## config.mk

```make
export PLATFORM = asap7
export DESIGN_NAME = irq_gateway
export DESIGN_NICKNAME = d
export VERILOG_FILES = /design/src/rtl/irq_gateway.sv
export SDC_FILE = /design/constraint.sdc
export NUM_CORES = 1
export LEC_CHECK = 0
export BUFFER_PORTS_ARGS = -buffer_cell BUFx4_ASAP7_75t_R
export CAP_MARGIN = 5
export CORE_ASPECT_RATIO = 2
export CORE_MARGIN = 2
export CORE_UTILIZATION = 31
export CORNER = TC
export CTS_CLUSTER_SIZE = 20
export DETAILED_ROUTE_END_ITERATION = 10
export RECOVER_POWER = 100
export SLEW_MARGIN = 0
export SYNTH_ARGS = -nofsm -noshare
export SYNTH_HDL_FRONTEND = slang
export SYNTH_SLANG_ARGS = --single-unit
```

## constraint.sdc

```tcl
# times in ps, capacitances in fF
create_clock -name i_CLK -period 440 [get_ports i_CLK]
set_clock_uncertainty 20 [all_clocks]
set_input_delay 132 -clock i_CLK [delete_from_list [all_inputs] [get_ports i_CLK]]
set_output_delay 132 -clock i_CLK [all_outputs]
set_load 5 [all_outputs]
```

## src/rtl/irq_gateway.sv

```systemverilog
// Interrupt gateway: synchronizes up to six peripheral requests, tracks each one
// through pending / in-service states and offers claim/complete over a small register bus.
module irq_gateway #(
    parameter int N_SRC       = 6,
    parameter int SYNC_STAGES = 2
) (
    input  logic              i_CLK,
    input  logic              i_RSTn,
    input  logic [N_SRC-1:0]  i_IRQ_SRC,
    input  logic              i_SEL,
    input  logic              i_WE,
    input  logic [4:0]        i_ADDR,
    input  logic [31:0]       i_WDATA,
    output logic [31:0]       o_RDATA,
    output logic              o_ACK,
    output logic              o_MEI_0,
    output logic              o_MEI_1,
    output logic              o_MEI_2,
    output logic              o_MEI_3,
    output logic              o_MEI_4,
    output logic              o_MEI_5
);

    localparam int MAX_SRC = 6;

    localparam logic [2:0] REG_PENDING   = 3'd0;
    localparam logic [2:0] REG_ENABLE    = 3'd1;
    localparam logic [2:0] REG_TRIGGER   = 3'd2;
    localparam logic [2:0] REG_CLAIM     = 3'd3;
    localparam logic [2:0] REG_COMPLETE  = 3'd4;
    localparam logic [2:0] REG_INSERVICE = 3'd5;

    typedef enum logic [2:0] {
        IDLE  = 3'b001,
        PEND  = 3'b010,
        INSVC = 3'b100
    } src_state_t;

    logic [N_SRC-1:0]   sync_q [SYNC_STAGES];
    logic [N_SRC-1:0]   synced;
    logic [N_SRC-1:0]   prev_q;
    logic [N_SRC-1:0]   edge_evt;
    logic [N_SRC-1:0]   trig_evt;
    logic [N_SRC-1:0]   enable_q;
    logic [N_SRC-1:0]   enable_nxt;
    logic [N_SRC-1:0]   trigger_q;
    logic [N_SRC-1:0]   defer_q;
    logic [N_SRC-1:0]   defer_nxt;
    src_state_t         state_q   [N_SRC];
    src_state_t         state_nxt [N_SRC];
    logic [N_SRC-1:0]   pending_vec;
    logic [N_SRC-1:0]   insvc_vec;
    logic [N_SRC-1:0]   claim_onehot;
    logic [N_SRC-1:0]   complete_hit;
    logic [N_SRC-1:0]   mei_nxt;
    logic [N_SRC-1:0]   mei_q;
    logic [MAX_SRC-1:0] mei_all;
    logic [31:0]        claim_id;
    logic [31:0]        rdata_nxt;
    logic [2:0]         reg_sel;
    logic               rd_req;
    logic               wr_req;
    logic               claim_rd;
    logic               complete_wr;
    logic               unused_addr;

    always_ff @(posedge i_CLK) begin
        if (!i_RSTn) begin
            for (int s = 0; s < SYNC_STAGES; s++) begin
                sync_q[s] <= '0;
            end
            prev_q <= '0;
        end else begin
            sync_q[0] <= i_IRQ_SRC;
            for (int s = 1; s < SYNC_STAGES; s++) begin
                sync_q[s] <= sync_q[s-1];
            end
            prev_q <= synced;
        end
    end

    assign synced   = sync_q[SYNC_STAGES-1];
    assign edge_evt = synced & ~prev_q;
    assign trig_evt = (trigger_q & edge_evt) | (~trigger_q & synced);

    assign reg_sel     = i_ADDR[4:2];
    assign unused_addr = ^i_ADDR[1:0];
    assign rd_req      = i_SEL & ~i_WE;
    assign wr_req      = i_SEL & i_WE;
    assign claim_rd    = rd_req && (reg_sel == REG_CLAIM);
    assign complete_wr = wr_req && (reg_sel == REG_COMPLETE);

    // The interrupt line is registered from next-cycle state so it tracks the FSM with no extra lag.
    always_comb begin
        enable_nxt = enable_q;
        if (wr_req && (reg_sel == REG_ENABLE)) begin
            enable_nxt = i_WDATA[N_SRC-1:0];
        end
    end

    always_ff @(posedge i_CLK) begin
        if (!i_RSTn) begin
            enable_q  <= '0;
            trigger_q <= '0;
        end else begin
            enable_q <= enable_nxt;
            if (wr_req && (reg_sel == REG_TRIGGER)) begin
                trigger_q <= i_WDATA[N_SRC-1:0];
            end
        end
    end

    // Descending scan so the lowest enabled pending source wins.
    always_comb begin
        claim_onehot = '0;
        claim_id     = '0;
        for (int k = N_SRC - 1; k >= 0; k--) begin
            if (pending_vec[k] && enable_q[k]) begin
                claim_onehot    = '0;
                claim_onehot[k] = claim_rd;
                claim_id        = 32'(k + 1);
            end
        end
    end

    always_comb begin
        complete_hit = '0;
        for (int k = 0; k < N_SRC; k++) begin
            complete_hit[k] = complete_wr && (i_WDATA == 32'(k + 1));
        end
    end

    always_ff @(posedge i_CLK) begin
        if (!i_RSTn) begin
            for (int k = 0; k < N_SRC; k++) begin
                state_q[k] <= IDLE;
            end
            defer_q <= '0;
            mei_q   <= '0;
        end else begin
            for (int k = 0; k < N_SRC; k++) begin
                state_q[k] <= state_nxt[k];
            end
            defer_q <= defer_nxt;
            mei_q   <= mei_nxt;
        end
    end

    // An edge arriving while in service is remembered and re-pends the source on completion.
    always_comb begin
        defer_nxt = defer_q;
        for (int k = 0; k < N_SRC; k++) begin
            state_nxt[k] = state_q[k];
            case (state_q[k])
                IDLE: begin
                    if (trig_evt[k]) begin
                        state_nxt[k] = PEND;
                    end
                end
                PEND: begin
                    if (claim_onehot[k]) begin
                        state_nxt[k] = INSVC;
                    end
                end
                INSVC: begin
                    if (complete_hit[k]) begin
                        state_nxt[k] = (defer_q[k] || (trigger_q[k] && edge_evt[k])) ? PEND : IDLE;
                        defer_nxt[k] = 1'b0;
                    end else if (trigger_q[k] && edge_evt[k]) begin
                        defer_nxt[k] = 1'b1;
                    end
                end
                default: begin
                    state_nxt[k] = IDLE;
                    defer_nxt[k] = 1'b0;
                end
            endcase
        end
    end

    always_comb begin
        pending_vec = '0;
        insvc_vec   = '0;
        mei_nxt     = '0;
        for (int k = 0; k < N_SRC; k++) begin
            pending_vec[k] = (state_q[k] == PEND);
            insvc_vec[k]   = (state_q[k] == INSVC);
            mei_nxt[k]     = (state_nxt[k] == PEND) && enable_nxt[k];
        end
    end

    always_comb begin
        rdata_nxt = '0;
        if (rd_req) begin
            case (reg_sel)
                REG_PENDING:   rdata_nxt = 32'(pending_vec);
                REG_ENABLE:    rdata_nxt = 32'(enable_q);
                REG_TRIGGER:   rdata_nxt = 32'(trigger_q);
                REG_CLAIM:     rdata_nxt = claim_id;
                REG_INSERVICE: rdata_nxt = 32'(insvc_vec);
                default:       rdata_nxt = '0;
            endcase
        end
    end

    always_ff @(posedge i_CLK) begin
        if (!i_RSTn) begin
            o_ACK   <= 1'b0;
            o_RDATA <= '0;
        end else begin
            o_ACK   <= i_SEL;
            o_RDATA <= rdata_nxt;
        end
    end

    generate
        if (N_SRC < MAX_SRC) begin : g_pad
            assign mei_all = {{(MAX_SRC - N_SRC){1'b0}}, mei_q};
        end else begin : g_full
            assign mei_all = mei_q;
        end
    endgenerate

    assign o_MEI_0 = mei_all[0];
    assign o_MEI_1 = mei_all[1];
    assign o_MEI_2 = mei_all[2];
    assign o_MEI_3 = mei_all[3];
    assign o_MEI_4 = mei_all[4];
    assign o_MEI_5 = mei_all[5];

endmodule

```

# Yosys cells after proc, flatten, opt, wreduce, memory -nomap -nowiden
# Memory sizes are Yosys's and may differ from the RTL's.
# Cells that the tools add are included.
[word_totals]
ff_bits = 63
ram_bits = 30
in_bits = 47
wordCells = 198
mem_count = 2
[mem_list]
columns = ["memory", "words", "word_bits", "rd", "rd_ports_with_merged_regs", "write_ports", "line", "rtl"]
rows = [
  ["state_q", 6, 3, 6, 0, 6, "49", "src_state_t state_q [N_SRC];"],
  ["sync_q", 2, 6, 2, 0, 2, "39", "logic [N_SRC-1:0] sync_q [SYNC_STAGES];"],
]
[op_classes]
n_eq_ne = 41
muxes = 72
bitwise = 23
reduce_logical = 48
[op_table]
columns = ["cell", "count"]
rows = [
  ["$mux W32", 5],
  ["$pmux W32 S5", 1],
  ["$eq A32 B3 Y1 const B", 3],
  ["$mux W3", 25],
  ["$eq A32 B2 Y1 const B", 2],
  ["$mux W6", 9],
  ["$pmux W3 S3", 6],
  ["$eq A3 B2 Y1 const B", 14],
  ["$eq A32 B1 Y1 const B", 1],
  ["$logic_and A1 B1 Y1", 28],
  ["$eq A3 B3 Y1 const B", 8],
  ["$eq A3 B1 Y1 const B", 7],
  ["$and A6 B6 Y6", 3],
  ["$ne A3 B1 Y1 const B", 6],
  ["$mux W1", 14],
  ["$reduce_and A2 Y1", 7],
  ["$mux W2", 6],
  ["$not A6 Y6", 2],
  ["$pmux W1 S2", 6],
  ["$reduce_or A2 Y1", 6],
  ["$or A1 B1 Y1", 8],
  ["$not A1 Y1", 7],
  ["$logic_or A1 B1 Y1", 6],
  ["$or A6 B6 Y6", 1],
  ["other kinds (2)", 3],
]

# Longest topological paths before layout
# Gate-level depths: netlist (run 1).
[logic_depth]
depth_word = 13
mapped_depth = 9
mapped_depth_nobuf = 6

# Worst setup path before layout (run 1)
# Ideal clock, no wire load.
[synth_path]
path_kind = "in2reg"
from = "input port i_WDATA[13]"
to = "register mei_q[3] (netlist: mei_all[3])"
setup_ps = 20.5
t_arrival_ps = 343.4
t_required_ps = 399.5
slack_ps = 56.1
cell_stages = 7
path_buffers = 1
cell_sequence = "OR4x1 OR5x1 OR3x1 BUFx6f OA21x2 NOR2x2 AND4x2"
[synth_between]
elab_chain_cells = 6
[synth_rtl]
columns = ["item", "line", "rtl"]
rows = [
  ["from (decl)", "13", "input logic [31:0] i_WDATA,"],
  ["$eq A32 B3 Y1", "129", "complete_hit[k] = complete_wr && (i_WDATA == 32'(k + 1));"],
  ["$logic_and A1 B1 Y1", "129", ""],
  ["$mux W3", "166", "if (complete_hit[k]) begin"],
  ["$pmux W3 S3", "154", "case (state_q[k])"],
  ["$eq A3 B2 Y1", "188", "mei_nxt[k] = (state_nxt[k] == PEND) && enable_nxt[k];"],
  ["$logic_and A1 B1 Y1", "188", ""],
  ["to (signal assigned)", "145", "mei_q <= mei_nxt;"],
  ["to (decl)", "56", "logic [N_SRC-1:0] mei_q;"],
]
# No other way between the ends.
# A chain may end at the register's enable or synchronous reset.

# Worst setup path after layout (run 1)
[layout_path]
from = "input port i_WDATA[20]"
to = "register mei_q[2] (netlist: mei_all[2])"
[layout_between]
elab_chain_cells = 6
[layout_rtl]
columns = ["item", "line"]
rows = [
  ["$eq A32 B2 Y1", "129"],
  ["$logic_and A1 B1 Y1", "129"],
  ["$mux W3", "166"],
  ["$pmux W3 S3", "154"],
  ["$eq A3 B2 Y1", "188"],
  ["$logic_and A1 B1 Y1", "188"],
]
# No other way between the ends.

==> results of run 1 <==
[metrics by stage]
stage               hold slack, ps  area [um2]
floorplan                     28.9        52.2
global placement              29.3        59.1
detailed placement            29.3        59.1
CTS                           27.2        60.9
global route                  29.3        60.8
finish                        26.2        60.8
[kinds of logic (layout without fill, tap and decap cells)]
| group | after synthesis | count (layout) | synth area share, % |
|---|---|---|---|
| compound gates | 81 | 81 | 18.1 |
| flops | 67 | 67 | 38.2 |
| buf+inv | 111 | 148 | 12.3 |
| other cells | 1 | 26 | 0.0856 |
| xor+xnor | 5 | 5 | 1.57 |
| simple gates | 164 | 164 | 29.7 |
[cell type report]
cell class                      instances  area [um2]  share of cell area, %
Clock buffer                           16        1.78                   2.93
Inverter                               69        3.02                   4.97
Tie cell                               26        1.14                   1.87
Multi-Input combinational cell        250        25.2                   41.4
Sequential cell                        67        19.5                   32.2
Timing Repair Buffer                   63        6.25                   10.3
Tap cell                              132        3.85                   6.34
[where the power goes]
part           total (mW)  leakage (nW)  internal, mW  switching [mW]
sequential          0.188          14.8         0.184         0.00386
combinational      0.0460          37.3        0.0205          0.0255
clock               0.131          2.17        0.0704          0.0609
[routing by layer]
layer  global-route usage (%)  share of wire [%]
M7                          0                  0
M6                          0                  0
M5                       2.10                2.9
M4                       2.64                 11
M3                       11.4                 52
M2                       9.41                 35
[critical path, stage by stage]
cell and delay (ps):
BUFx4 22, OR4x1 38, OR4x1 52, OR3x1 61, OA21x2 38, NOR2x1 20
AND3x2 31
[registers in the layout (all words and copies together), names as in the netlist]
register	cells
sync_q	12
mei_all	6
o_RDATA	6
state_q	18
o_ACK	1
defer_q	6
trigger_q	6
enable_q	6
prev_q	6
[cell usage in the layout (no fill, tap or decap), drive strengths merged]
| cell type | synthesis | final |
|---|---|---|
| XOR2 | 4 | 4 |
| BUF | 42 | 79 |
| OA33 | 1 | 1 |
| NAND2 | 23 | 23 |
| OR4 | 25 | 25 |
| OA22 | 1 | 1 |
| OA211 | 20 | 20 |
| XNOR2 | 1 | 1 |
| OR5 | 3 | 3 |
| AO22 | 3 | 3 |
| AND4 | 13 | 13 |
| OAI21 | 9 | 9 |
| OA21 | 18 | 18 |
| OAI22 | 6 | 6 |
| OR2 | 6 | 6 |
| TIELO | 1 | 26 |
| AOI211 | 1 | 1 |
| OR3 | 22 | 22 |
| AND2 | 27 | 27 |
| AO32 | 5 | 5 |
| INV | 69 | 69 |
| AO21 | 10 | 10 |
| NOR2 | 19 | 19 |
| DFFHQN | 67 | 67 |
| AO221 | 1 | 1 |
| AND5 | 1 | 1 |
| AND3 | 25 | 25 |
| AOI21 | 6 | 6 |
[final timing paths]
kind,startpoint,end,slack (ps)
min reg2reg,sync_q[0][3],sync_q[0][9],26
min,sync_q[0][3],sync_q[0][9],26
max,i_WDATA[20],mei_all[2],72
max reg2reg,state_q[5][0],state_q[5][1],149
==> run_results.csv, run 1 <==
group,metric,value,unit
yosys,synth_top_area_cell,"DFFHQNx1",
clock_tree,ctsResizeCount,0,
cells_and_area,drive_gt1_share,32.8,%
setup_path,crit_path_end_kind,"flip-flop",
sta,hold_viol,0,
hold_path,hold_path_class,"flip-flop to flip-flop",
drt,wl_per_cell,2.00,um
drt,wl_m4,131,um
cells_and_area,final_util,37.8,%
yosys,syn-mean-instance-area,0.119,um2
floorplanning,die_y,22.2,um
drt,drt_iter0_drc,80,
cells_and_area,fin_cells,623,
drt,firstDrtPassIters,3,
clock_tree,cts.sinks,67,
clock_tree,cts_hold_buf,0,
run,maxCapViolations,0,
placed_design,dp.cells,607,
power,power,0.365,mW
placed_design,place.gp.congestion,0.548,
setup_path,startpoint_type,"primary input",
power,powerDensity,6010,nW/um2
sta,rsz0062_at_grt,"no",
floorplanning,num_rows,66,
global_route,grt_usage,5.28,%
drt,via_per_inst,5.98,
clock_tree,tritoncts,"done",
yosys,yosysMostFrequentCell,"INVx1",
setup_path,arrival,397,ps
sta,worst_pin_slew,166,ps
placed_design,io_buffer_count,57,
floorplanning,core_area,161,um2
drt,drt-m2-wl,431,um
placed_design,hpwl,1020,um
setup_path,crit_required,469,ps
yosys,ys_ff_latch,67,
floorplanning,start_util,31.8,%
yosys,synth-main-ff-cell,"DFFHQNx1",
floorplanning,chipWidth,13.1,um
cells_and_area,fill_cells,838,
sta,slew_headroom,48.0,%
drt,remaining_drc_errors,0,
yosys,synthCells,429,
sta,finalWorstSetupSlack,71.9,ps
clock_tree,cts_setup_buffers,0,
global_route,grt_first_pass_wirelength,1870,um
drt,dr_total_vias,3726,
cells_and_area,diodes,0,
hold_path,hold_depth,1,
sta,maxSlewViolCount,0,
cells_and_area,final_nets,533,
global_route,first_global_vias,3647,
global_route,grt_max_degree,47,
clock_tree,ctsLongestPathBuffers,2,
global_route,gr-total-overflow,0,
floorplanning,pin_count,86,
yosys,synthTopCellsByCount,"INVx1, DFFHQNx1, BUFx2",
floorplanning,dieArea,290,um2
setup_path,worstSetupPathType,"primary input to flip-flop",
sta,fmax,2720,MHz
setup_path,path_max_fanout,7,
drt,postRouteAntennaNets,0,
yosys,yosys_warnings,1,
sta,timing.setup.tns,0,ps
setup_path,worstRegToRegCells,6,
power,power_leakage,54.2,nW
yosys,async_flop_share,0,%
clock_tree,clock_latency,63,ps
cells_and_area,syn2layout_area_growth,18.9,%
placed_design,pre_cts_slack,7.77,ps
sta,setup_viol,0,
yosys,synth_cell_type_count,34,
clock_tree,htreeDepth,3,
yosys,synth-seq-area-share,38.2,%
yosys,yosys-top-cells-area,"DFFHQNx1, INVx1, BUFx2",
clock_tree,clkTransAtPathRegs,21,ps
clock_tree,cts_root_buffer,"BUFx4",
drt,route.m3.wl,645,um
clock_tree,cts_inserted_buffers,9,
yosys,synth_top_area_share,38.2,%
power,vdd_drop_max,1470,uV
sta,fin_crit,368,ps
yosys,synthesis.area,51.1,um2
sta,post-route-period-util,83.7,%
run_status,outcome,"finished, final reports clean",
drt,routed_wl,1240,um
Power figures use the tool's default switching activity.
==> run 2: changes to the inputs <==
clock period = 381 ps   (was 440 ps; I/O delays follow)
==> run 2 against run 1 <==
Against the previous run:
- first-iteration DRC count rose by 15%
- global-route usage rose by 0.14 points
- flip-flop and latch count did not move
- cell area rose by 2.6%
- cell count rose by 1.9%
- register-to-register slack got worse by 56 ps
- sequential share of layout area fell by 0.81 points
- die area did not move
==> run_results.csv, run 2 (same netlist as run 1, synthesis figures left out) <==
group,metric,value,unit
global_route,grt_first_pass_wirelength,1940,um
floorplanning,core_area,161,um2
sta,fmax,2960,MHz
floorplanning,die_y,22.2,um
cells_and_area,syn2layout_area_growth,22.0,%
sta,maxSlewViolCount,0,
sta,fin_hold_ws,28.9,ps
setup_path,slowest_stage,"OR3x1",
sta,finalWorstSetupSlack,42.9,ps
setup_path,crit_path_end_kind,"flip-flop",
placed_design,dp.cells,619,
global_route,use_m4,2.92,%
clock_tree,cts_inserted_buffers,9,
clock_tree,tritoncts,"done",
global_route,grt_max_degree,47,
clock_tree,cts.sinks,67,
drt,postRouteAntennaNets,0,
cells_and_area,final_nets,545,
drt,wl_m4,146,um
power,power,0.468,mW
global_route,grt_usage,5.43,%
clock_tree,clkTransAtPathRegs,22,ps
floorplanning,pin_count,86,
clock_tree,htreeDepth,3,
drt,route.m3.wl,655,um
drt,remaining_drc_errors,0,
setup_path,arrival,368,ps
placed_design,place.gp.congestion,0.553,
cells_and_area,seqCellArea,19.5,um2
sta,worst_pin_slew,167,ps
sta,setup_viol,0,
sta,slew_headroom,47.7,%
drt,routed_wl,1260,um
global_route,grt.m3_usage,11.7,%
drt,via_per_inst,6.00,
run_status,outcome,"finished, final reports clean",
clock_tree,cts_hold_buf,0,
setup_path,startpoint_type,"primary input",
clock_tree,clock_latency,64,ps
drt,drt-m2-wl,412,um
setup_path,path_cells,"BUFx4 -> OR4x1 -> OR5x1 -> OR3x1 -> OA21x2 -> NOR2x1 -> AND3x2",
sta,rsz0062_at_grt,"no",
sta,post-route-period-util,88.7,%
cells_and_area,fin_cells,635,
placed_design,hpwl,1040,um
cells_and_area,diodes,0,
global_route,grtUsagem2,9.35,%
setup_path,crit_buf_inv,1,
setup_path,critPathTopFamily,"simple AND/OR/NAND/NOR gates",
cells_and_area,largest_reg_flops,18,
cells_and_area,layout_commonest_cell,"INVx1",
setup_path,slowest_delay,55,ps
run,maxCapViolations,0,
global_route,first_global_vias,3784,
power,vdd_drop_max,1700,uV
cells_and_area,multiInputGateArea,25.2,um2
setup_path,worstSetupPathType,"primary input to flip-flop",
cells_and_area,final_cell_mix,"INVx1, DFFHQNx1, BUFx4",
drt,dr_total_vias,3807,
drt,drt_iter0_drc,92,
placed_design,pre_cts_slack,-29.7,ps
clock_tree,ctsLongestPathBuffers,2,
sta,fin_crit,338,ps
global_route,busiest_layer,"M3",
sta,hold_viol,0,
floorplanning,dieArea,290,um2
floorplanning,chipWidth,13.1,um
placed_design,io_buffer_count,57,
cells_and_area,fill_cells,834,
setup_path,regToRegSetupSlack,92,ps
cells_and_area,largest-register,"state_q",
drt,firstDrtPassIters,3,
floorplanning,num_rows,66,
clock_tree,ctsResizeCount,0,
placed_design,place_area,60.2,um2
power,power_leakage,56.8,nW
cells_and_area,drive_gt1_share,34.4,%
drt,wl_per_cell,1.99,um
cells_and_area,fin_area,62.3,um2
global_route,gr-total-overflow,0,
power,powerDensity,7510,nW/um2
floorplanning,start_util,31.8,%
clock_tree,cts_setup_buffers,0,
cells_and_area,largestRegisters,"state_q: 18 flops, sync_q: 12 flops",
clock_tree,cts_root_buffer,"BUFx4",
hold_path,hold_path_class,"flip-flop to flip-flop",
setup_path,path_max_fanout,7,
setup_path,crit_required,411,ps
-- run 2: report_power, final --
group	internal (mW)	leakage [nW]	total (mW)	switching [mW]
Combinational	0.0247	38.8	0.0546	0.0298
Clock	0.121	3.29	0.197	0.0753
Sequential	0.212	14.8	0.217	0.00447
-- run 2: area by class of cell --
cell class	instances	share of cell area, %
multi-input cells	250	40.4
flip-flops and latches	67	31.3
repair buffers	75	11.6
well taps	132	6.18
inverters	69	4.84
clock buffers	16	3.86
tie cells	26	1.82
-- run 2: path summary, 6_finish.rpt --
| kind | startpoint | to | depth (start not counted) |
|---|---|---|---|
| setup / recovery | i_WDATA[3] | mei_all[2] | 7 |
| hold / removal | sync_q[0][2] | sync_q[0][8] | 1 |
| setup reg to reg | state_q[5][0] | state_q[5][1] | 6 |
| hold reg to reg | sync_q[0][2] | sync_q[0][8] | 1 |
-- run 2: per-layer routing --
layer | share of wire (%) | vias up
M4 | 12 | 32
M3 | 52 | 206
M6 | 0 | 0
M7 | 0 | -
M5 | 3.6 | 0
M2 | 33 | 2017
M1 | - | 1552
-- run 2: through the flow --
step,TNS [ps],util (%)
finish,0,38.8
CTS,0,38.9
global placement,-275,37.4
detailed placement,-329,37.4
floorplan,0,-
global route,0,38.8
==> run 3: changes to the inputs <==
GPL_TIMING_DRIVEN = 0   (was default)
==> run 3 against run 2 <==
Against the previous run:
- combinational power is 9.3% higher
- die area did not move
- cell count up 3.8%
- non-clock buffer count rose by 24
- setup slack worse by 11 ps
- first-iteration DRC count fell by 12%
- sequential power is essentially flat
- critical path type unchanged
==> run_results.csv, run 3 (same netlist as run 1, synthesis figures left out) <==
group,metric,value,unit
run_status,outcome,"finished, final reports clean",
setup_path,crit_required,410,ps
global_route,gr-total-overflow,0,
drt,remaining_drc_errors,0,
clock_tree,cts.sinks,67,
power,power,0.422,mW
drt,routed_wl,1330,um
sta,setup_viol,0,
setup_path,r2r_start,"state_q[1][1]",
setup_path,startpoint_type,"primary input",
cells_and_area,syn2layout_area_growth,23.9,%
run,maxCapViolations,0,
sta,worst_pin_slew,72.9,ps
power,vdd_drop_max,1730,uV
clock_tree,cts_inserted_buffers,9,
setup_path,crit_top_cell,"BUFx2",
clock_tree,tritoncts,"done",
sta,fin_crit,349,ps
placed_design,hpwl,1110,um
cells_and_area,final_util,39.4,%
floorplanning,core_area,161,um2
floorplanning,num_rows,66,
drt,via_per_inst,5.93,
clock_tree,ctsLongestPathBuffers,2,
drt,wl_m4,176,um
floorplanning,die_y,22.2,um
sta,fin_hold_ws,29.3,ps
clock_tree,cts_setup_buffers,0,
sta,hold_viol,0,
sta,fmax,2870,MHz
cells_and_area,final_cell_mix,"INVx1, DFFHQNx1, BUFx4",
drt,dr_total_vias,3907,
clock_tree,cts_root_buffer,"BUFx4",
setup_path,slowest_delay,37,ps
drt,drt_iter0_drc,81,
sta,slew_headroom,77.2,%
power,pwr-share-clk,34.4,%
placed_design,io_buffer_count,57,
setup_path,worstSetupPathType,"primary input to flip-flop",
sta,rsz0062_at_grt,"no",
setup_path,path_cells,"BUFx4 -> INVx1 -> OR3x1 -> BUFx2 -> OR2x2 -> BUFx2 -> NAND2x1 -> OA211x2 -> BUFx2 -> AND3x2",
cells_and_area,final_nets,569,
drt,drt-m2-wl,420,um
setup_path,regToRegSetupSlack,90,ps
drt,route.m3.wl,694,um
global_route,grt_usage,5.60,%
power,switching_share,25.6,%
hold_path,worstHoldStart,"sync_q[0][2]",
clock_tree,htreeDepth,3,
drt,postRouteAntennaNets,0,
placed_design,place_area,61.9,um2
cells_and_area,fin_area,63.3,um2
sta,finalWorstSetupSlack,32.1,ps
clock_tree,cts_hold_buf,0,
setup_path,path_max_fanout,10,
global_route,first_global_vias,3786,
power,powerDensity,6660,nW/um2
cells_and_area,layout_commonest_cell,"INVx1",
cells_and_area,largest_reg_flops,18,
global_route,grt_first_pass_wirelength,1970,um
floorplanning,chipWidth,13.1,um
floorplanning,dieArea,290,um2
setup_path,worst_r2r_endpoint,"state_q[5][1]",
cells_and_area,fill_cells,824,
power,power_leakage,58.5,nW
clock_tree,clock_latency,63,ps
cells_and_area,drive_gt1_share,37.4,%
power,seq_power_share,51.4,%
hold_path,whs_endpoint,"sync_q[0][8]",
placed_design,place.gp.congestion,0.575,
setup_path,arrival,378,ps
sta,maxSlewViolCount,0,
power,switchingPower,0.108,mW
setup_path,slowest_stage,"BUFx2",
drt,wl_per_cell,2.02,um
floorplanning,start_util,31.8,%
clock_tree,clkTransAtPathRegs,21,ps
global_route,grt_max_degree,11,
hold_path,hold_depth,1,
sta,post-route-period-util,91.6,%
power,p_comb_share,14.2,%
cells_and_area,largestRegisters,"state_q: 18 flops, sync_q: 12 flops",
setup_path,crit_path_end_kind,"flip-flop",
drt,firstDrtPassIters,4,
hold_path,hold_path_class,"flip-flop to flip-flop",
power,p_int,0.314,mW
cells_and_area,diodes,0,
floorplanning,pin_count,86,
clock_tree,ctsResizeCount,0,
placed_design,pre_cts_slack,-24.4,ps
setup_path,worstRegToRegCells,6,
cells_and_area,largest-register,"state_q",
[run 3: changes by cell type in the layout (fill, tap and decap cells not counted)]
cell and change:
BUFx2 +31, BUFx3 -7, BUFx10 -4, BUFx4f +4
BUFx24 -1, BUFx4 +1
[run 3: power by group through the flow]
stage                     clock (mW)  sequential, mW  combinational, mW
after global placement             0           0.225             0.0587
after detailed placement           0           0.225             0.0593
after CTS                      0.147           0.217             0.0594
final                          0.145           0.217             0.0597
after floorplan                    0           0.225             0.0392
after global routing           0.154           0.217             0.0621
[run 3: final cells by class]
type	instances	area (um2)	area share, %
buffer	42	3.06	4.84
clock buffer	16	1.69	2.67
inverter	69	3.02	4.77
multi-input combinational	250	25.2	39.8
sequential	67	19.5	30.9
tap	132	3.85	6.08
tie	26	1.14	1.80
timing repair buffer	57	5.82	9.19
[run 3: worst max path at each step]
stage                     start    endpoint  slack (ps)  cells past startpoint
floorplan           i_WDATA[13]  mei_all[3]          15                      7
detailed placement  i_WDATA[20]  mei_all[3]         -24                      8
finish                i_ADDR[2]  mei_all[2]          32                     10
global placement    i_WDATA[20]  mei_all[3]         -24                      8
global route        i_WDATA[20]  mei_all[2]          30                      8
CTS                 i_WDATA[20]  mei_all[3]          47                      8
[run 3: per-layer routing]
layer  vias to the layer above  share of wire (%)  GRT usage, %
M2                        2028                 31          9.43
M6                           0                  0             0
M4                          30                 13          3.11
M5                           0                3.3          2.22
M1                        1600                  -             -
M3                         249                 52          12.4
M7                           -                  0             0
[run 3: critical path: cells and delay by family]
family          cells  cell delay (ps)
compound gates      1               28
simple gates        4              107
buf+inv             5              125
[run 3: metrics by stage]
step	setup TNS, ps	instances
after global routing	0	659
final	0	659
after global placement	-193	643
after detailed placement	-205	643
after CTS	0	659
after floorplan	0	454
